This run uses the IHP SG13G2 PDK with a modified .lib file. The gates' delay, capacitance and power values were changed, so the results differ from those of the original IHP SG13G2. The other PDK files (.lef, .gds, wire RC) are unchanged.

===== config.mk =====
export PLATFORM = ihp-sg13g2
export DESIGN_NAME = pwm_bank_loader
export DESIGN_NICKNAME = d
export VERILOG_FILES = /design/src/rtl/pwm_pkg.sv /design/src/rtl/pwm_timebase.sv /design/src/rtl/pwm_bank_loader.sv
export SDC_FILE = /design/constraint.sdc
export NUM_CORES = 1
export LEC_CHECK = 0
export BUFFER_PORTS_ARGS = -buffer_cell sg13g2_buf_2
export CAP_MARGIN = 20
export CORE_MARGIN = 20
export CORE_UTILIZATION = 30
export CTS_BUF_LIST = sg13g2_buf_8
export DETAILED_ROUTE_END_ITERATION = 16
export GPL_ROUTABILITY_DRIVEN = 0
export HOLD_SLACK_MARGIN = 0.02
export LIB_FILES = /design/modified/sg13g2_stdcell_typ_1p20V_25C.lib
export PLACE_DENSITY_LB_ADDON = 0.05
export SYNTH_ARGS = -nofsm -noshare
export SYNTH_HDL_FRONTEND = slang
export SYNTH_SLANG_ARGS = --single-unit

===== constraint.sdc =====
create_clock -name clock -period 4.8 [get_ports clock]
set_input_delay 0.72 -clock clock [delete_from_list [all_inputs] [get_ports clock]]
set_output_delay 0.72 -clock clock [all_outputs]
set_load 0.05 [all_outputs]

===== src/rtl/pwm_pkg.sv =====
`default_nettype none
// ----------------------------------------------------------------------------
// pwm_pkg: load FSM states, timebase terminal count and 8-bit gamma helper.
// Rev 1.0
// ----------------------------------------------------------------------------
package pwm_pkg;

  typedef enum logic [0:0] {
    IDLE    = 1'b0,
    PENDING = 1'b1
  } load_state_t;

  function automatic int cnt_max(input int res);
    return (1 << res) - 2;
  endfunction

  // Rounded cubic fit of a 2.2 gamma curve; exact at 0, 128 and 255.
  function automatic logic [7:0] gamma8(input logic [7:0] x);
    logic [31:0] num;
    num = 32'(x) * 32'(x) * (32'(x) + 32'd734);
    return 8'((num + 32'd126097) / 32'd252195);
  endfunction

endpackage
`default_nettype wire


===== src/rtl/pwm_timebase.sv =====
`default_nettype none
// ----------------------------------------------------------------------------
// pwm_timebase: prescaler and shared period counter (0 .. 2^RES-2).
// Rev 1.0
// ----------------------------------------------------------------------------
module pwm_timebase
  import pwm_pkg::*;
#(
  parameter int RES      = 8,
  parameter int PRESCALE = 1
) (
  input  logic           clock,
  input  logic           reset_n,
  input  logic           enable,
  output logic [RES-1:0] count,
  output logic           step,
  output logic           wrap,
  output logic           period_start
);

  localparam int             PW         = (PRESCALE > 1) ? $clog2(PRESCALE) : 1;
  localparam logic [PW-1:0]  PRESC_LAST = PW'(PRESCALE - 1);
  localparam logic [RES-1:0] CNT_LAST   = RES'(cnt_max(RES));

  logic [PW-1:0] presc;

  // wrap flags the terminal count; the counter only wraps when step is also high.
  always_comb begin
    step = enable && (presc == PRESC_LAST);
    wrap = (count == CNT_LAST);
  end

  always_ff @(posedge clock or negedge reset_n) begin
    if (!reset_n) begin
      presc        <= '0;
      count        <= '0;
      period_start <= 1'b0;
    end else if (!enable) begin
      presc        <= '0;
      count        <= '0;
      period_start <= 1'b0;
    end else begin
      presc        <= step ? '0 : presc + PW'(1);
      period_start <= step && wrap;
      if (step) begin
        count <= wrap ? '0 : count + RES'(1);
      end
    end
  end

endmodule
`default_nettype wire


===== src/rtl/pwm_bank_loader.sv =====
`default_nettype none
// ----------------------------------------------------------------------------
// pwm_bank_loader: double-buffered multi-channel PWM with load handshake.
// Optional gamma correction on transfer: define PWM_GAMMA_LUT_EN.  Rev 1.0
// ----------------------------------------------------------------------------
module pwm_bank_loader
  import pwm_pkg::*;
#(
  parameter int CHANNELS = 8,
  parameter int RES      = 8,
  parameter int PRESCALE = 1
) (
  input  logic                    clock,
  input  logic                    reset_n,
  input  logic                    enable,
  input  logic [CHANNELS*RES-1:0] duty_bus,
  input  logic                    load_req,
  output logic                    load_ack,
  output logic                    period_start,
  output logic [CHANNELS-1:0]     pwm
);

  load_state_t    state;
  load_state_t    state_next;
  logic           step;
  logic           wrap;
  logic           boundary;
  logic           capture;
  logic           transfer;
  logic [RES-1:0] count;
  logic [RES-1:0] shadow [CHANNELS];
  logic [RES-1:0] active [CHANNELS];

  pwm_timebase #(
    .RES      (RES),
    .PRESCALE (PRESCALE)
  ) u_timebase (
    .clock        (clock),
    .reset_n      (reset_n),
    .enable       (enable),
    .count        (count),
    .step         (step),
    .wrap         (wrap),
    .period_start (period_start)
  );

`ifdef PWM_GAMMA_LUT_EN
  if (RES != 8) begin : g_gamma_res_check
    $error("PWM_GAMMA_LUT_EN supports RES == 8 only");
  end

  function automatic logic [RES-1:0] to_active(input logic [RES-1:0] d);
    return RES'(gamma8(8'(d)));
  endfunction
`else
  function automatic logic [RES-1:0] to_active(input logic [RES-1:0] d);
    return d;
  endfunction
`endif

  // A disabled bank has no visible period, so any cycle is a safe swap point.
  assign boundary = !enable || (step && wrap);

  always_ff @(posedge clock or negedge reset_n) begin
    if (!reset_n) begin
      state <= IDLE;
    end else begin
      state <= state_next;
    end
  end

  always_comb begin
    state_next = state;
    load_ack   = 1'b0;
    capture    = 1'b0;
    transfer   = 1'b0;
    case (state)
      IDLE: begin
        if (load_req) begin
          capture    = 1'b1;
          state_next = PENDING;
        end
      end
      PENDING: begin
        capture = load_req;
        if (boundary) begin
          transfer = 1'b1;
          load_ack = 1'b1;
          if (!load_req) begin
            state_next = IDLE;
          end
        end
      end
      default: state_next = IDLE;
    endcase
  end

  always_ff @(posedge clock or negedge reset_n) begin
    if (!reset_n) begin
      for (int i = 0; i < CHANNELS; i++) begin
        shadow[i] <= '0;
        active[i] <= '0;
      end
      pwm <= '0;
    end else begin
      for (int i = 0; i < CHANNELS; i++) begin
        if (capture) begin
          shadow[i] <= duty_bus[i*RES +: RES];
        end
        if (transfer) begin
          active[i] <= to_active(shadow[i]);
        end
        pwm[i] <= enable && (count < active[i]);
      end
    end
  end

endmodule
`default_nettype wire

===== ihp-sg13g2_excerpts/config.mk =====
# From ihp-sg13g2/config.mk (excerpt)
# A value set with ?= is a default, which the design's own settings replace.
export DONT_USE_CELLS += \
sg13g2_lgcp_1 \
sg13g2_sighold \
sg13g2_slgcp_1 \
sg13g2_dfrbp_2
export IO_PLACER_V ?= Metal2
export IO_PLACER_H ?= Metal3
export MIN_ROUTING_LAYER    ?= Metal2
export MAX_ROUTING_LAYER    ?= Metal5

===== ihp-sg13g2_excerpts/tech.lef =====
# From ihp-sg13g2/lef/sg13g2_tech.lef (excerpt)
LAYER Metal2
  TYPE ROUTING ;
  DIRECTION VERTICAL ;
  PITCH 0.48 ;
  WIDTH 0.20 ;
END Metal2
LAYER Metal3
  TYPE ROUTING ;
  DIRECTION HORIZONTAL ;
  PITCH 0.42 ;
  WIDTH 0.20 ;
END Metal3
LAYER Metal4
  TYPE ROUTING ;
  DIRECTION VERTICAL ;
  PITCH 0.48 ;
  WIDTH 0.20 ;
END Metal4
LAYER Metal5
  TYPE ROUTING ;
  DIRECTION HORIZONTAL ;
  PITCH 0.42 ;
  WIDTH 0.20 ;
END Metal5
# From ihp-sg13g2/lef/sg13g2_stdcell.lef (excerpt)
SITE CoreSite
  CLASS CORE ;
  SIZE 0.48 BY 3.78 ;
END CoreSite

===== ihp-sg13g2_excerpts/setRC.tcl =====
# From ihp-sg13g2/setRC.tcl (excerpt)
# kohm/um and pF/um, for estimates until the routed wires are extracted.
set_layer_rc -layer Metal2 -resistance 2.53519E-03 -capacitance 1.69121E-04
set_layer_rc -layer Metal3 -resistance 1.54329E-03 -capacitance 1.82832E-04
set_layer_rc -layer Metal4 -resistance 6.31424E-04 -capacitance 1.66454E-04
set_layer_rc -layer Metal5 -resistance 6.84051E-04 -capacitance 8.57431E-05
set_wire_rc -signal -resistance 2.07259E-03 -capacitance 1.73072E-04
set_wire_rc -clock -resistance 2.48603E-03 -capacitance 1.44812E-04

===== ihp-sg13g2_excerpts/modified/cells.lib =====
/* modified .lib (not the original values) */
/* Excerpt of the modified library that the flow read. It holds, for a selection of cell families,
   the type with the most instances after synthesis of the first run. It also covers part of the
   worst setup path after synthesis of the first run. Some of that path's arcs have their delay
   table, with only the index points near the path's slews and loads. The other tables are samples,
   cut to their first index points. Other cells, attributes and tables are omitted. */
/* /design/modified/sg13g2_stdcell_typ_1p20V_25C.lib (modified) */
library (sg13g2_stdcell_typ_1p20V_25C) {
  delay_model : table_lookup;
  capacitive_load_unit (1,pf);
  leakage_power_unit : "1pW";
  time_unit : "1ns";
  voltage_unit : "1V";
  nom_voltage : 1.2;
  power_lut_template (POWER_7x7ds1) {
    variable_1 : input_transition_time;
    variable_2 : total_output_net_capacitance;
  }
  lu_table_template (TIMING_DELAY_7x7ds1) {
    variable_1 : input_net_transition;
    variable_2 : total_output_net_capacitance;
  }
  power_lut_template (passive_POWER_7x1ds1) {
    variable_1 : input_transition_time;
  }
  cell (sg13g2_a22oi_1) {
    area : 10.8486;
    cell_leakage_power : 87.485;
    pin (Y) {
      direction : "output";
      function : "!((A1*A2)+(B1*B2))";
      timing () {
        related_pin : "A1";
        timing_sense : negative_unate;
        timing_type : combinational;
        cell_rise (TIMING_DELAY_7x7ds1) {
          index_1 ("0.0186, 0.0966");
          index_2 ("0.001, 0.0234, 0.039");
          values ( \
            "0.083276, 0.285747, 0.424641", \
            "0.126323, 0.337038, 0.476507" \
          );
        }
      }
    }
    pin (A1) {
      direction : "input";
      capacitance : 0.00341397;
    }
    pin (A2) {
      direction : "input";
      capacitance : 0.00340526;
    }
    pin (B1) {
      direction : "input";
      capacitance : 0.00334166;
    }
    pin (B2) {
      direction : "input";
      capacitance : 0.00331693;
    }
  }
  cell (sg13g2_and2_1) {
    area : 9.072;
    cell_leakage_power : 96.327;
    pin (X) {
      direction : "output";
      function : "(A*B)";
    }
    pin (A) {
      direction : "input";
      capacitance : 0.00333075;
    }
    pin (B) {
      direction : "input";
      capacitance : 0.00332232;
    }
  }
  cell (sg13g2_and2_2) {
    area : 10.8864;
    pin (X) {
      direction : "output";
      function : "(A*B)";
      timing () {
        related_pin : "B";
        timing_sense : positive_unate;
        timing_type : combinational;
        cell_rise (TIMING_DELAY_7x7ds1) {
          index_1 ("0.0186, 0.0966");
          index_2 ("0.001, 0.0468");
          values ( \
            "0.108841, 0.206915", \
            "0.151182, 0.250145" \
          );
        }
      }
    }
    pin (A) {
      direction : "input";
      capacitance : 0.00332562;
    }
    pin (B) {
      direction : "input";
      capacitance : 0.00334472;
    }
  }
  cell (sg13g2_buf_1) {
    area : 7.2576;
    cell_leakage_power : 87.1504;
    pin (X) {
      direction : "output";
      function : "A";
    }
    pin (A) {
      direction : "input";
      capacitance : 0.00264817;
    }
  }
  cell (sg13g2_buf_8) {
    area : 23.5872;
    pin (X) {
      direction : "output";
      function : "A";
      timing () {
        related_pin : "A";
        timing_sense : positive_unate;
        timing_type : combinational;
        cell_rise (TIMING_DELAY_7x7ds1) {
          index_1 ("0.0186, 0.0966, 0.174");
          index_2 ("0.001, 0.1872, 0.312");
          values ( \
            "0.100567, 0.23168, 0.31064", \
            "0.168621, 0.301851, 0.380543", \
            "0.212897, 0.349661, 0.428184" \
          );
        }
      }
    }
    pin (A) {
      direction : "input";
      capacitance : 0.010022;
    }
  }
  cell (sg13g2_dfrbpq_1) {
    area : 48.9888;
    cell_leakage_power : 347.151;
    pin (Q) {
      direction : "output";
      function : "IQ";
      timing () {
        related_pin : "CLK";
        timing_sense : non_unate;
        timing_type : rising_edge;
        cell_rise (TIMING_DELAY_7x7ds1) {
          index_1 ("0.0186, 0.0966, 0.174");
          index_2 ("0.001, 0.0234, 0.039");
          values ( \
            "0.19539, 0.276945, 0.33109", \
            "0.242354, 0.324627, 0.378918", \
            "0.27444, 0.356563, 0.410839" \
          );
        }
      }
    }
    pin (CLK) {
      direction : "input";
      capacitance : 0.00365598;
      internal_power () {
        rise_power (passive_POWER_7x1ds1) {
          index_1 ("0.0186, 0.0966, 0.174");
          values ( \
            "0.0148027, 0.0142851, 0.0143204" \
          );
        }
      }
    }
    pin (D) {
      direction : "input";
      capacitance : 0.0018739;
    }
    pin (RESET_B) {
      direction : "input";
      capacitance : 0.00671439;
    }
    ff (IQ,IQN) {
      clear : "RESET_B'";
      clocked_on : "CLK";
      next_state : "D";
    }
  }
  cell (sg13g2_inv_1) {
    area : 5.4432;
    cell_leakage_power : 43.4722;
    pin (Y) {
      direction : "output";
      function : "!(A)";
      timing () {
        related_pin : "A";
        timing_sense : negative_unate;
        timing_type : combinational;
        cell_rise (TIMING_DELAY_7x7ds1) {
          index_1 ("0.0186, 0.0966, 0.174");
          index_2 ("0.001, 0.0234");
          values ( \
            "0.0263228, 0.108668", \
            "0.0509868, 0.163045", \
            "0.0633079, 0.206118" \
          );
        }
      }
    }
    pin (A) {
      direction : "input";
      capacitance : 0.00381371;
    }
  }
  cell (sg13g2_mux2_1) {
    area : 18.144;
    cell_leakage_power : 201.998;
    pin (X) {
      direction : "output";
      function : "(!S*A0)+(S*A1)";
      timing () {
        related_pin : "A0";
        timing_sense : positive_unate;
        timing_type : combinational;
        cell_rise (TIMING_DELAY_7x7ds1) {
          index_1 ("0.0186, 0.0966, 0.174");
          index_2 ("0.001, 0.0234, 0.039");
          values ( \
            "0.0855388, 0.162, 0.210062", \
            "0.12399, 0.200812, 0.248977", \
            "0.150155, 0.227944, 0.276265" \
          );
        }
      }
      internal_power () {
        related_pin : "S";
        rise_power (POWER_7x7ds1) {
          index_1 ("0.0186, 0.0966, 0.174");
          index_2 ("0.001, 0.0234, 0.039");
          values ( \
            "0.0115275, 0.0120109, 0.0120458", \
            "0.0114115, 0.0118703, 0.0119445", \
            "0.0113719, 0.0117408, 0.011819" \
          );
        }
      }
    }
    pin (A0) {
      direction : "input";
      capacitance : 0.00305861;
    }
    pin (A1) {
      direction : "input";
      capacitance : 0.00317307;
    }
    pin (S) {
      direction : "input";
      capacitance : 0.00555534;
    }
  }
  cell (sg13g2_nand2b_1) {
    area : 9.072;
    cell_leakage_power : 132.477;
    pin (Y) {
      direction : "output";
      function : "!(!A_N*B)";
      internal_power () {
        related_pin : "B";
        rise_power (POWER_7x7ds1) {
          index_1 ("0.0186, 0.0966, 0.174");
          index_2 ("0.001, 0.0234, 0.039");
          values ( \
            "0.00162966, 0.0017518, 0.0017309", \
            "0.00151426, 0.00164658, 0.00166586", \
            "0.00161827, 0.00159846, 0.00162765" \
          );
        }
      }
    }
    pin (A_N) {
      direction : "input";
      capacitance : 0.0024664;
    }
    pin (B) {
      direction : "input";
      capacitance : 0.00332791;
    }
  }
  cell (sg13g2_nand4_1) {
    area : 10.8864;
    pin (Y) {
      direction : "output";
      function : "!(A*B*C*D)";
      timing () {
        related_pin : "D";
        timing_sense : negative_unate;
        timing_type : combinational;
        cell_fall (TIMING_DELAY_7x7ds1) {
          index_1 ("0.0186, 0.0966, 0.174");
          index_2 ("0.001, 0.0234");
          values ( \
            "0.11365, 0.357419", \
            "0.149048, 0.397279", \
            "0.173305, 0.429407" \
          );
        }
      }
    }
    pin (A) {
      direction : "input";
      capacitance : 0.00315813;
    }
    pin (B) {
      direction : "input";
      capacitance : 0.00331137;
    }
    pin (C) {
      direction : "input";
      capacitance : 0.00333198;
    }
    pin (D) {
      direction : "input";
      capacitance : 0.00329927;
    }
  }
  cell (sg13g2_nor2_1) {
    area : 7.2576;
    cell_leakage_power : 44.7787;
    pin (Y) {
      direction : "output";
      function : "!(A+B)";
    }
    pin (A) {
      direction : "input";
      capacitance : 0.00389207;
    }
    pin (B) {
      direction : "input";
      capacitance : 0.0037364;
    }
  }
  cell (sg13g2_nor4_2) {
    area : 21.7728;
    pin (Y) {
      direction : "output";
      function : "!(A+B+C+D)";
      timing () {
        related_pin : "D";
        timing_sense : negative_unate;
        timing_type : combinational;
        cell_rise (TIMING_DELAY_7x7ds1) {
          index_1 ("0.174, 0.3294, 0.6408");
          index_2 ("0.001, 0.0468");
          values ( \
            "0.179585, 0.675678", \
            "0.222583, 0.774671", \
            "0.285694, 0.951659" \
          );
        }
      }
    }
    pin (A) {
      direction : "input";
      capacitance : 0.00737137;
    }
    pin (B) {
      direction : "input";
      capacitance : 0.00731796;
    }
    pin (C) {
      direction : "input";
      capacitance : 0.00726024;
    }
    pin (D) {
      direction : "input";
      capacitance : 0.00708348;
    }
  }
  cell (sg13g2_o21ai_1) {
    area : 9.072;
    cell_leakage_power : 91.1808;
    pin (Y) {
      direction : "output";
      function : "!((A1+A2)*B1)";
      timing () {
        related_pin : "A1";
        timing_sense : negative_unate;
        timing_type : combinational;
        cell_rise (TIMING_DELAY_7x7ds1) {
          index_1 ("0.0186, 0.0966, 0.174");
          index_2 ("0.001, 0.0234, 0.039");
          values ( \
            "0.128336, 0.429364, 0.635489", \
            "0.183069, 0.491581, 0.69825", \
            "0.218657, 0.544829, 0.752254" \
          );
        }
      }
    }
    pin (A1) {
      direction : "input";
      capacitance : 0.00316926;
    }
    pin (A2) {
      direction : "input";
      capacitance : 0.00314016;
    }
    pin (B1) {
      direction : "input";
      capacitance : 0.00301705;
    }
  }
  cell (sg13g2_xor2_1) {
    area : 14.5152;
    cell_leakage_power : 144.157;
    pin (X) {
      direction : "output";
      function : "(A^B)";
      timing () {
        related_pin : "A";
        timing_sense : non_unate;
        timing_type : combinational;
        cell_rise (TIMING_DELAY_7x7ds1) {
          index_1 ("0.0186, 0.0966");
          index_2 ("0.001, 0.0234, 0.039");
          values ( \
            "0.0916129, 0.297441, 0.438411", \
            "0.13625, 0.349077, 0.490506" \
          );
        }
      }
    }
    pin (A) {
      direction : "input";
      capacitance : 0.00614744;
    }
    pin (B) {
      direction : "input";
      capacitance : 0.0054951;
    }
  }
}

(results with the modified .lib)
The excerpt's cells in the synthesized netlist of the first run
Instances and area: dfrbpq_1 (number 146, area of all instances 7152.4 µm²); mux2_1 (number 129, area of all instances 2340.6 µm²); nand2b_1 (number 37, area of all instances 335.7 µm²); o21ai_1 (number 24, area of all instances 217.7 µm²); a22oi_1 (number 21, area of all instances 227.8 µm²); buf_1 (number 16, area of all instances 116.1 µm²); nor2_1 (number 15, area of all instances 108.9 µm²); xor2_1 (number 7, area of all instances 101.6 µm²); inv_1 (number 6, area of all instances 32.7 µm²); buf_8 (number 4, area of all instances 94.3 µm²); and2_1 (number 2, area of all instances 18.1 µm²); nor4_2 (number 1, area of all instances 21.8 µm²); and2_2 (number 1, area of all instances 10.9 µm²); nand4_1 (number 1, area of all instances 10.9 µm²); other types (13) (number 80, area of all instances 1124.9 µm²); all cells (number 490, area of all instances 11914.4 µm²).

Worst setup path after synthesis of the first run, arc by arc
OpenSTA, ideal clock, no wires.

Kind: register to output. Clock arrival at the launching flip-flop: 0.0000 ns.

Arc by arc: dfrbpq_1 (timing arc CLK->Q, transitions rise->rise, input slew 0.0000 ns, load 0.0203 pF, cell delay 0.2542 ns, arrival at the output 0.2542 ns); buf_16 (timing arc A->X, transitions rise->rise, input slew 0.1140 ns, load 0.0373 pF, cell delay 0.1916 ns, arrival at the output 0.4458 ns); nand4_1 (timing arc D->Y, transitions rise->fall, input slew 0.0497 ns, load 0.0105 pF, cell delay 0.2318 ns, arrival at the output 0.6776 ns); nor4_2 (timing arc D->Y, transitions fall->rise, input slew 0.2112 ns, load 0.0058 pF, cell delay 0.2438 ns, arrival at the output 0.9214 ns); nand2b_2 (timing arc A_N->Y, transitions rise->rise, input slew 0.2312 ns, load 0.0102 pF, cell delay 0.2225 ns, arrival at the output 1.1440 ns); buf_8 (timing arc A->X, transitions rise->rise, input slew 0.0632 ns, load 0.0343 pF, cell delay 0.1631 ns, arrival at the output 1.3070 ns); and2_2 (timing arc B->X, transitions rise->rise, input slew 0.0582 ns, load 0.0102 pF, cell delay 0.1501 ns, arrival at the output 1.4572 ns); buf_8 (timing arc A->X, transitions rise->rise, input slew 0.0508 ns, load 0.0305 pF, cell delay 0.1495 ns, arrival at the output 1.6067 ns); buf_8 (timing arc A->X, transitions rise->rise, input slew 0.0540 ns, load 0.1005 pF, cell delay 0.2020 ns, arrival at the output 1.8087 ns).

Data arrival time: 1.8087 ns. Required time: 4.0800 ns. Slack: 2.2713 ns.

(results with the modified .lib)
==> results.sh, run 1 <==
export IMPL_fin_crit_ps=3030
export IMPL_grt_pass1_vias=4587
export IMPL_finalSetupTns_ps=0
export IMPL_postCtsHoldBufs=0
export IMPL_synth_area_um2=11900
export IMPL_cp_arrival_ps=2310
export IMPL_endpoint_kind="output pin"
export IMPL_layout_setup_ws_ps=1770
export IMPL_cts_buffers=49
export IMPL_crit_start="u_timebase.count[1]$_DFFE_PN0P_"
export IMPL_reg2regPathDepth=7
export IMPL_dieArea_um2=57300
export IMPL_drt_iter0_markers=137
export IMPL_io_buffers=77
export IMPL_die_height_um=239
export IMPL_critPathKind="reg -> out"
export IMPL_postSynthAreaPerCell_um2=24.3
export IMPL_metal2_length_um=11800
export IMPL_r2r_setup_slack_ps=2070
export IMPL_clkLatencyLatePin_ps=650
export IMPL_antenna_found_initial=0
export IMPL_areaGrowthSynthToFinish_pct=15.2
export IMPL_drv_fanout=1
export IMPL_final_max_slew_viol_count=0
export IMPL_critPathRequiredTime_ps=4080
export IMPL_drive_gt1_share_pct=19.8
export IMPL_grt_usage_pct=5.36
export IMPL_clock_sinks=146
export IMPL_maxCapViolCount=0
export IMPL_drt_pass1_iter_count=4
export IMPL_drc_errors=0
export IMPL_n_antenna_cell=0
export IMPL_rsz0062_at_grt="no"
export IMPL_grt_pass1_wl_um=34300
export IMPL_well_tap_count=0
export IMPL_vdd_ir_drop_max_mv=3.11
export IMPL_leakage_nw=1390
export IMPL_clockBufferDepth=3
export IMPL_die_w_um=239
export IMPL_syn_num_nets=558
export IMPL_dr_wl_metal3_um=10500
export IMPL_grt_start_max_net_pins=17
export IMPL_dp_cells=602
export IMPL_setup_viol=0
export IMPL_finalNonFillerCells=665
export IMPL_cp_max_fo=5
export IMPL_yosys_cell_types_count=27
export IMPL_clock_fmax_mhz=330
export IMPL_wl_per_cell_um=33.8
export IMPL_min_from="duty_bus[54]"
export IMPL_cts_htree_levels=5
export IMPL_wl_um=22500
export IMPL_p_per_area_nw_per_um2=303
export IMPL_rr_startpoint="u_timebase.count[1]$_DFFE_PN0P_"
export IMPL_clock_skew_ps=18.1
export IMPL_status="complete, but fails checks"
export IMPL_synth_area_leaders="dfrbpq_1 60%, mux2_1 20%, buf_16 3.0%"
export IMPL_worst_slew_pin_slew_ps=535
export IMPL_cts_root_buffer="buf_8"
export IMPL_synth_top_area_cell="dfrbpq_1"
export IMPL_core_um2=39100
export IMPL_ant_nets=0
export IMPL_violations="fanout limit"
export IMPL_hpwl_um=17000
export IMPL_ios=78
export IMPL_start_util_pct=30.5
export IMPL_hold_class="in -> reg"
export IMPL_final_nets=721
export IMPL_metal4_length_um=206
export IMPL_hold_viol_final=0
export IMPL_period_share_pct=63.2
export IMPL_synth_top_area_share_pct=60.0
export IMPL_ys_ff_latch=146
export IMPL_ys_warn_count=1
export IMPL_ctsResizeCount=0
export IMPL_grt_overflow=0
export IMPL_cts_tree="built"
export IMPL_worstHoldPathCells=2
export IMPL_std_cell_rows=52
export IMPL_ys_flop_type="dfrbpq_1"
export IMPL_synthCells=490
export IMPL_synth_most_common_cell="dfrbpq_1"
export IMPL_dr_total_vias=4140
export IMPL_clkSlewWorstSetupHoldPaths_ps=50
export IMPL_synthTopCellsByCount="146 x dfrbpq_1, 129 x mux2_1, 37 x nand2b_1"
export IMPL_whs_ps=330
export IMPL_place_ws_ps=2040
export IMPL_slew_headroom_pct=78.6
export IMPL_ys_seq_area_share_pct=60.0
export IMPL_viasPerCell=6.23
export IMPL_cts_setup_buffers=0
export IMPL_startpoint_type="flip-flop"
[cells by family (layout without fill, tap and decap cells)]
| family | Yosys count | in the layout | share of synthesized area, % |
|---|---|---|---|
| multiplexers | 129 | 129 | 19.6 |
| buffers and inverters | 35 | 210 | 5.21 |
| flip-flops | 146 | 146 | 60.0 |
| AND/OR/NAND/NOR | 107 | 107 | 8.21 |
| AO/OA/AOI/OAI | 62 | 62 | 5.57 |
| XOR/XNOR | 11 | 11 | 1.34 |
[stage by stage]
stage / util [%] / power, mW / cell area (um^2)
floorplan: - / 2.75 / 11900
CTS: 35.1 / 4.19 / 13700
global route: 35.1 / 4.29 / 13700
detailed placement: 32.0 / 2.84 / 12500
finish: 35.1 / 4.16 / 13700
global placement: 32.0 / 2.84 / 12500
[where the power goes]
group | total (mW) | internal (mW) | switching (mW)
logic | 0.295 | 0.186 | 0.109
registers | 2.51 | 2.42 | 0.0841
clock network | 1.36 | 0.901 | 0.457
[worst paths after layout]
check | end
worst max-delay path | load_ack
max in group asynchronous | shadow[33]$_DFFE_PN0P_
worst max register to register | active[22]$_DFFE_PN0P_
min in group asynchronous | active[22]$_DFFE_PN0P_
worst min register to register | active[34]$_DFFE_PN0P_
worst min-delay path | shadow[14]$_DFFE_PN0P_
[placed cells by master, fill, tap and decap left out, drive strengths merged]
cell,count
buf,190
dfrbpq,146
mux2,129
nand2b,38
o21ai,24
a22oi,21
inv,20
nor2,15
nor2b,12
a221oi,11
nand2,11
nand3,10
nand3b,8
nor3,8
xor2,7
a21oi,5
xnor2,4
and2,3
nand4,1
nor4,1
a21o,1
[registers in the layout, summed over array words and instances (netlist names)]
| signal | cells |
|---|---|
| active | 64 |
| shadow | 64 |
| pwm | 8 |
| u_timebase.count | 8 |
| state | 1 |
| u_timebase.period_start | 1 |
[routing by layer]
layer / GRT usage (%) / share of wire, % / up-vias
Metal2: 12.6 / 52 / 1886
Metal5: 0 / 0 / -
Metal3: 9.16 / 47 / 43
Metal4: 0.0302 / 0.92 / 0
Metal1: - / - / 2211
[final cells by class]
cell class / count / area (um^2)
Clock buffer: 49 / 1160
Clock inverter: 14 / 76.2
Fill cell: 2428 / 25300
Inverter: 6 / 32.7
Multi-Input combinational cell: 309 / 4140
Sequential cell: 146 / 7150
Timing Repair Buffer: 141 / 1170
[worst max-delay path: stages, from the launching register on]
cell      delay [ps]
dfrbpq_1         300
nand4_1          290
nor4_2           290
nand2b_2         230
and2_2           180
buf_2            360
(Power assumes the default switching activity.)
==> inputs of run 2 (changes only) <==
==> constraint.sdc (replaced) <==
create_clock -name clock -period 3.05 [get_ports clock]
set_input_delay 0.4575 -clock clock [delete_from_list [all_inputs] [get_ports clock]]
set_output_delay 0.4575 -clock clock [all_outputs]
set_load 0.05 [all_outputs]
(results with the modified .lib)
==> results.sh, run 2 (synthesized netlist as in run 1, its figures left out) <==
export IMPL_core_um2=39100
export IMPL_wl_um=22300
export IMPL_switching_power_mw=1.03
export IMPL_grt_start_max_net_pins=17
export IMPL_drv_fanout=1
export IMPL_share_comb_of_total_power_pct=7.5
export IMPL_final_nets=753
export IMPL_grt_overflow=0
export IMPL_die_height_um=239
export IMPL_cp_arrival_ps=2350
export IMPL_hold_viol_final=0
export IMPL_ios=78
export IMPL_metal4_length_um=202
export IMPL_grt_usage_pct=5.23
export IMPL_swShare_pct=15.6
export IMPL_vdd_ir_drop_max_mv=6.19
export IMPL_cts_htree_levels=5
export IMPL_antenna_found_initial=0
export IMPL_endpoint_kind="output pin"
export IMPL_internal_power_mw=5.56
export IMPL_cts_buffers=49
export IMPL_rsz0062_at_grt="no"
export IMPL_dieArea_um2=57300
export IMPL_clock_fmax_mhz=356
export IMPL_dr_wl_metal3_um=10100
export IMPL_startpoint_type="flip-flop"
export IMPL_slew_headroom_pct=79.5
export IMPL_finalSetupTns_ps=0
export IMPL_areaGrowthSynthToFinish_pct=20.0
export IMPL_p_seq_share_pct=59.9
export IMPL_fin_total_pwr_mw=6.59
export IMPL_largestRegisters="active x64, shadow x64"
export IMPL_cts_tree="built"
export IMPL_cts_root_buffer="buf_8"
export IMPL_metal2_length_um=11900
export IMPL_worst_slew_pin_slew_ps=515
export IMPL_drc_errors=0
export IMPL_maxCapViolCount=0
export IMPL_violations="fanout limit"
export IMPL_clkSlewWorstSetupHoldPaths_ps=50
export IMPL_hold_class="in -> reg"
export IMPL_drt_iter0_markers=134
export IMPL_drive_gt1_share_pct=20.8
export IMPL_num_fill_cells=2416
export IMPL_final_common_cell="dfrbpq_1"
export IMPL_clock_sinks=146
export IMPL_n_antenna_cell=0
export IMPL_drt_pass1_iter_count=4
export IMPL_status="complete, but fails checks"
export IMPL_critPathRequiredTime_ps=2590
export IMPL_hpwl_um=16600
export IMPL_critPathKind="reg -> out"
export IMPL_start_util_pct=30.5
export IMPL_final_cell_mix="146 x dfrbpq_1, 129 x mux2_1, 88 x buf_2"
export IMPL_clkLatencyLatePin_ps=650
export IMPL_std_cell_rows=52
export IMPL_setup_viol=0
export IMPL_clockBufferDepth=3
export IMPL_viasPerCell=6.03
export IMPL_p_per_area_nw_per_um2=461
export IMPL_period_share_pct=92.2
export IMPL_grt_pass1_vias=4631
export IMPL_wl_per_cell_um=31.9
export IMPL_die_w_um=239
export IMPL_clock_skew_ps=10.7
export IMPL_dr_total_vias=4205
export IMPL_leakage_nw=1370
export IMPL_io_buffers=77
export IMPL_ant_nets=0
export IMPL_final_max_slew_viol_count=0
export IMPL_fin_crit_ps=2810
export IMPL_cp_max_fo=8
export IMPL_well_tap_count=0
export IMPL_pwr_share_clk_pct=32.6
export IMPL_grt_pass1_wl_um=33900
[run 2: final timing paths]
check | startpoint | end | slack [ps] | cells past startpoint
setup / recovery | u_timebase.count[5]$_DFFE_PN0P_ | load_ack | 240 | 5
hold / removal | duty_bus[42] | shadow[18]$_DFFE_PN0P_ | 70 | 2
setup reg to reg | u_timebase.count[5]$_DFFE_PN0P_ | active[54]$_DFFE_PN0P_ | 490 | 7
hold reg to reg | shadow[39]$_DFFE_PN0P_ | active[39]$_DFFE_PN0P_ | 390 | 1
max in group asynchronous | reset_n | shadow[61]$_DFFE_PN0P_ | 900 | 5
min in group asynchronous | reset_n | active[41]$_DFFE_PN0P_ | 280 | 1
[run 2: cell type report]
type	instances	area [um^2]	share of cell area, %
inverters	6	32.7	0.228
clock inverters	14	76.2	0.533
multi-input cells	309	4140	29.0
flip-flops and latches	146	7150	50.0
clock buffers	49	1160	8.08
repair buffers	173	1740	12.2
[run 2: per-stage QoR]
step	hold slack, ps	setup slack (ps)	area, um^2	util [%]	instances
6_report	71.5	238	14300	36.6	697
5_1_grt	20.2	31.3	14300	36.6	697
4_1_cts	20.1	63.3	14000	35.9	679
3_5_place_dp	378	166	12500	32.1	602
3_3_place_gp	381	584	12500	32.1	600
2_1_floorplan	366	761	11900	-	490
[run 2: critical path: stages (launching register included)]
cell	delay [ps]
dfrbpq_1	350
nand4_1	300
nor4_2	280
nand2b_2	230
and2_2	270
buf_8	270
[run 2: power by group through the flow]
stage	clock network (mW)	logic [mW]	registers (mW)
after floorplan	0	0.363	3.96
final	2.14	0.495	3.95
after global placement	0	0.464	4.00
after CTS	2.18	0.484	3.95
after global routing	2.27	0.538	3.98
after detailed placement	0	0.470	4.00
[run 2: repair_timing]
item	CTS	global route
resized for setup	0	2
setup endpoints to repair	0	1
hold buffers	14	17
setup buffers	0	1
hold endpoints to repair	14	17
[run 2: per-layer routing]
metal | vias up | track usage (%) | share of wire, %
Metal5 | - | 0 | 0
Metal2 | 1892 | 12.7 | 54
Metal4 | 0 | 0 | 0.91
Metal1 | 2274 | - | -
Metal3 | 39 | 8.69 | 46
==> inputs of run 3 (changes only) <==
--- a/config.mk
+++ b/config.mk
@@ -14,7 +14,6 @@
 export GPL_ROUTABILITY_DRIVEN = 0
 export HOLD_SLACK_MARGIN = 0.02
 export LIB_FILES = /design/modified/sg13g2_stdcell_typ_1p20V_25C.lib
-export PLACE_DENSITY_LB_ADDON = 0.05
 export SYNTH_ARGS = -nofsm -noshare
 export SYNTH_HDL_FRONTEND = slang
 export SYNTH_SLANG_ARGS = --single-unit
(results with the modified .lib)
==> results.sh, run 3 (synthesized netlist as in run 1, its figures left out) <==
export IMPL_hpwl_um=15800
export IMPL_n_antenna_cell=0
export IMPL_grt_pass1_wl_um=31700
export IMPL_rsz0062_at_grt="no"
export IMPL_fin_total_pwr_mw=6.53
export IMPL_switching_power_mw=1.00
export IMPL_finalSetupTns_ps=0
export IMPL_p_seq_share_pct=60.4
export IMPL_reg2regPathDepth=7
export IMPL_grt_pass1_vias=4525
export IMPL_largestRegisters="active x64, shadow x64"
export IMPL_ctsResizeCount=0
export IMPL_final_common_cell="dfrbpq_1"
export IMPL_viasPerCell=6.14
export IMPL_p_per_area_nw_per_um2=473
export IMPL_whs_ps=75.3
export IMPL_cp_arrival_ps=2320
export IMPL_core_um2=39100
export IMPL_start_util_pct=30.5
export IMPL_cts_tree="built"
export IMPL_hold_viol_final=0
export IMPL_die_w_um=239
export IMPL_vdd_ir_drop_max_mv=7.37
export IMPL_dr_wl_metal3_um=9800
export IMPL_antenna_found_initial=0
export IMPL_metal4_length_um=170
export IMPL_violations="fanout limit"
export IMPL_status="complete, but fails checks"
export IMPL_place_area_um2=12600
export IMPL_swShare_pct=15.3
export IMPL_pwr_share_clk_pct=32.4
export IMPL_fin_crit_ps=2770
export IMPL_clkSlewWorstSetupHoldPaths_ps=50
export IMPL_worstHoldPathCells=2
export IMPL_wl_per_cell_um=30.9
export IMPL_io_buffers=77
export IMPL_critPathRequiredTime_ps=2590
export IMPL_slew_headroom_pct=79.4
export IMPL_endpoint_kind="output pin"
export IMPL_grt_usage_pct=4.87
export IMPL_leakage_nw=1390
export IMPL_drt_iter0_markers=142
export IMPL_cts_buffers=49
export IMPL_clock_skew_ps=13.2
export IMPL_final_max_slew_viol_count=0
export IMPL_die_height_um=239
export IMPL_share_comb_of_total_power_pct=7.1
export IMPL_grt_overflow=0
export IMPL_worst_slew_pin_slew_ps=517
export IMPL_startpoint_type="flip-flop"
export IMPL_num_fill_cells=2412
export IMPL_well_tap_count=0
export IMPL_wl_um=20700
export IMPL_ant_nets=0
export IMPL_final_nets=725
export IMPL_dr_total_vias=4107
export IMPL_clockBufferDepth=3
export IMPL_clock_sinks=146
export IMPL_maxCapViolCount=0
export IMPL_std_cell_rows=52
export IMPL_metal2_length_um=10700
export IMPL_cts_htree_levels=5
export IMPL_clkLatencyLatePin_ps=650
export IMPL_clock_fmax_mhz=361
export IMPL_drc_errors=0
export IMPL_drv_fanout=1
export IMPL_multiInputGateArea_um2=4140
export IMPL_hold_class="in -> reg"
export IMPL_post_route_cell_area_um2=13800
export IMPL_internal_power_mw=5.53
export IMPL_dieArea_um2=57300
export IMPL_cp_max_fo=8
export IMPL_setup_viol=0
export IMPL_final_cell_mix="146 x dfrbpq_1, 129 x mux2_1, 82 x buf_2"
export IMPL_areaGrowthSynthToFinish_pct=16.0
export IMPL_cts_root_buffer="buf_8"
export IMPL_drive_gt1_share_pct=20.6
export IMPL_period_share_pct=90.9
export IMPL_grt_start_max_net_pins=17
export IMPL_ios=78
export IMPL_drt_pass1_iter_count=4
export IMPL_critPathKind="reg -> out"
export IMPL_seq_area_um2=7150
export IMPL_highest_layer="Metal5"
==> run 3: cell count changes in the layout (fill, tap and decap cells not counted) <==
cell           before  now
dlygate4sd3_1      31    2
buf_1              50   58
buf_2              88   82
buf_4               2    1
==> run 3: worst paths after layout <==
check                                                startpoint                      to  slack, ps
worst max register to register  u_timebase.count[1]$_DFFE_PN0P_   active[6]$_DFFE_PN0P_        690
max in group asynchronous                               reset_n        pwm[0]$_DFF_PN0_       1580
worst max-delay path            u_timebase.count[1]$_DFFE_PN0P_                load_ack        280
worst min-delay path                               duty_bus[36]  shadow[28]$_DFFE_PN0P_         80
worst min register to register           shadow[58]$_DFFE_PN0P_  active[58]$_DFFE_PN0P_        390
min in group asynchronous                               reset_n  shadow[50]$_DFFE_PN0P_        320
==> run 3: power groups by stage <==
| stage | Clock, mW | Sequential, mW | Combinational (mW) |
|---|---|---|---|
| global placement | 0 | 4.00 | 0.459 |
| floorplan | 0 | 3.96 | 0.363 |
| global route | 2.23 | 3.98 | 0.506 |
| CTS | 2.14 | 3.95 | 0.469 |
| finish | 2.12 | 3.95 | 0.467 |
| detailed placement | 0 | 4.00 | 0.467 |
==> run 3: cell type report <==
class,count,area share [%]
Clock inverter,14,0.551
Clock buffer,49,8.36
Multi-Input combinational cell,309,30.0
Timing Repair Buffer,145,9.11
Sequential cell,146,51.8
Inverter,6,0.236
==> run 3: through the flow <==
stage / utilization, % / setup slack [ps] / std cells
floorplan: - / 761 / 490
global placement: 32.1 / 782 / 604
detailed placement: 32.1 / 678 / 604
CTS: 35.3 / 203 / 667
global route: 35.4 / 25.8 / 669
finish: 35.4 / 277 / 669
==> run 3: metal layers <==
metal / vias to the layer above / GRT usage, %
Metal5: - / 0
Metal4: 3 / 0
Metal3: 41 / 8.66
Metal2: 1839 / 11.1
Metal1: 2224 / -
==> run 3: timing repair <==
| action | CTS | global route |
|---|---|---|
| hold buffers | 0 | 2 |
| hold endpoints to repair | 0 | 2 |
| setup buffers | 0 | 0 |
| setup endpoints to repair | 0 | 0 |
==> run 3: critical path, stage by stage (launching register included) <==
cell      delay (ps)
dfrbpq_1         310
nand4_1          290
nor4_2           270
nand2b_2         230
and2_2           210
buf_2            360
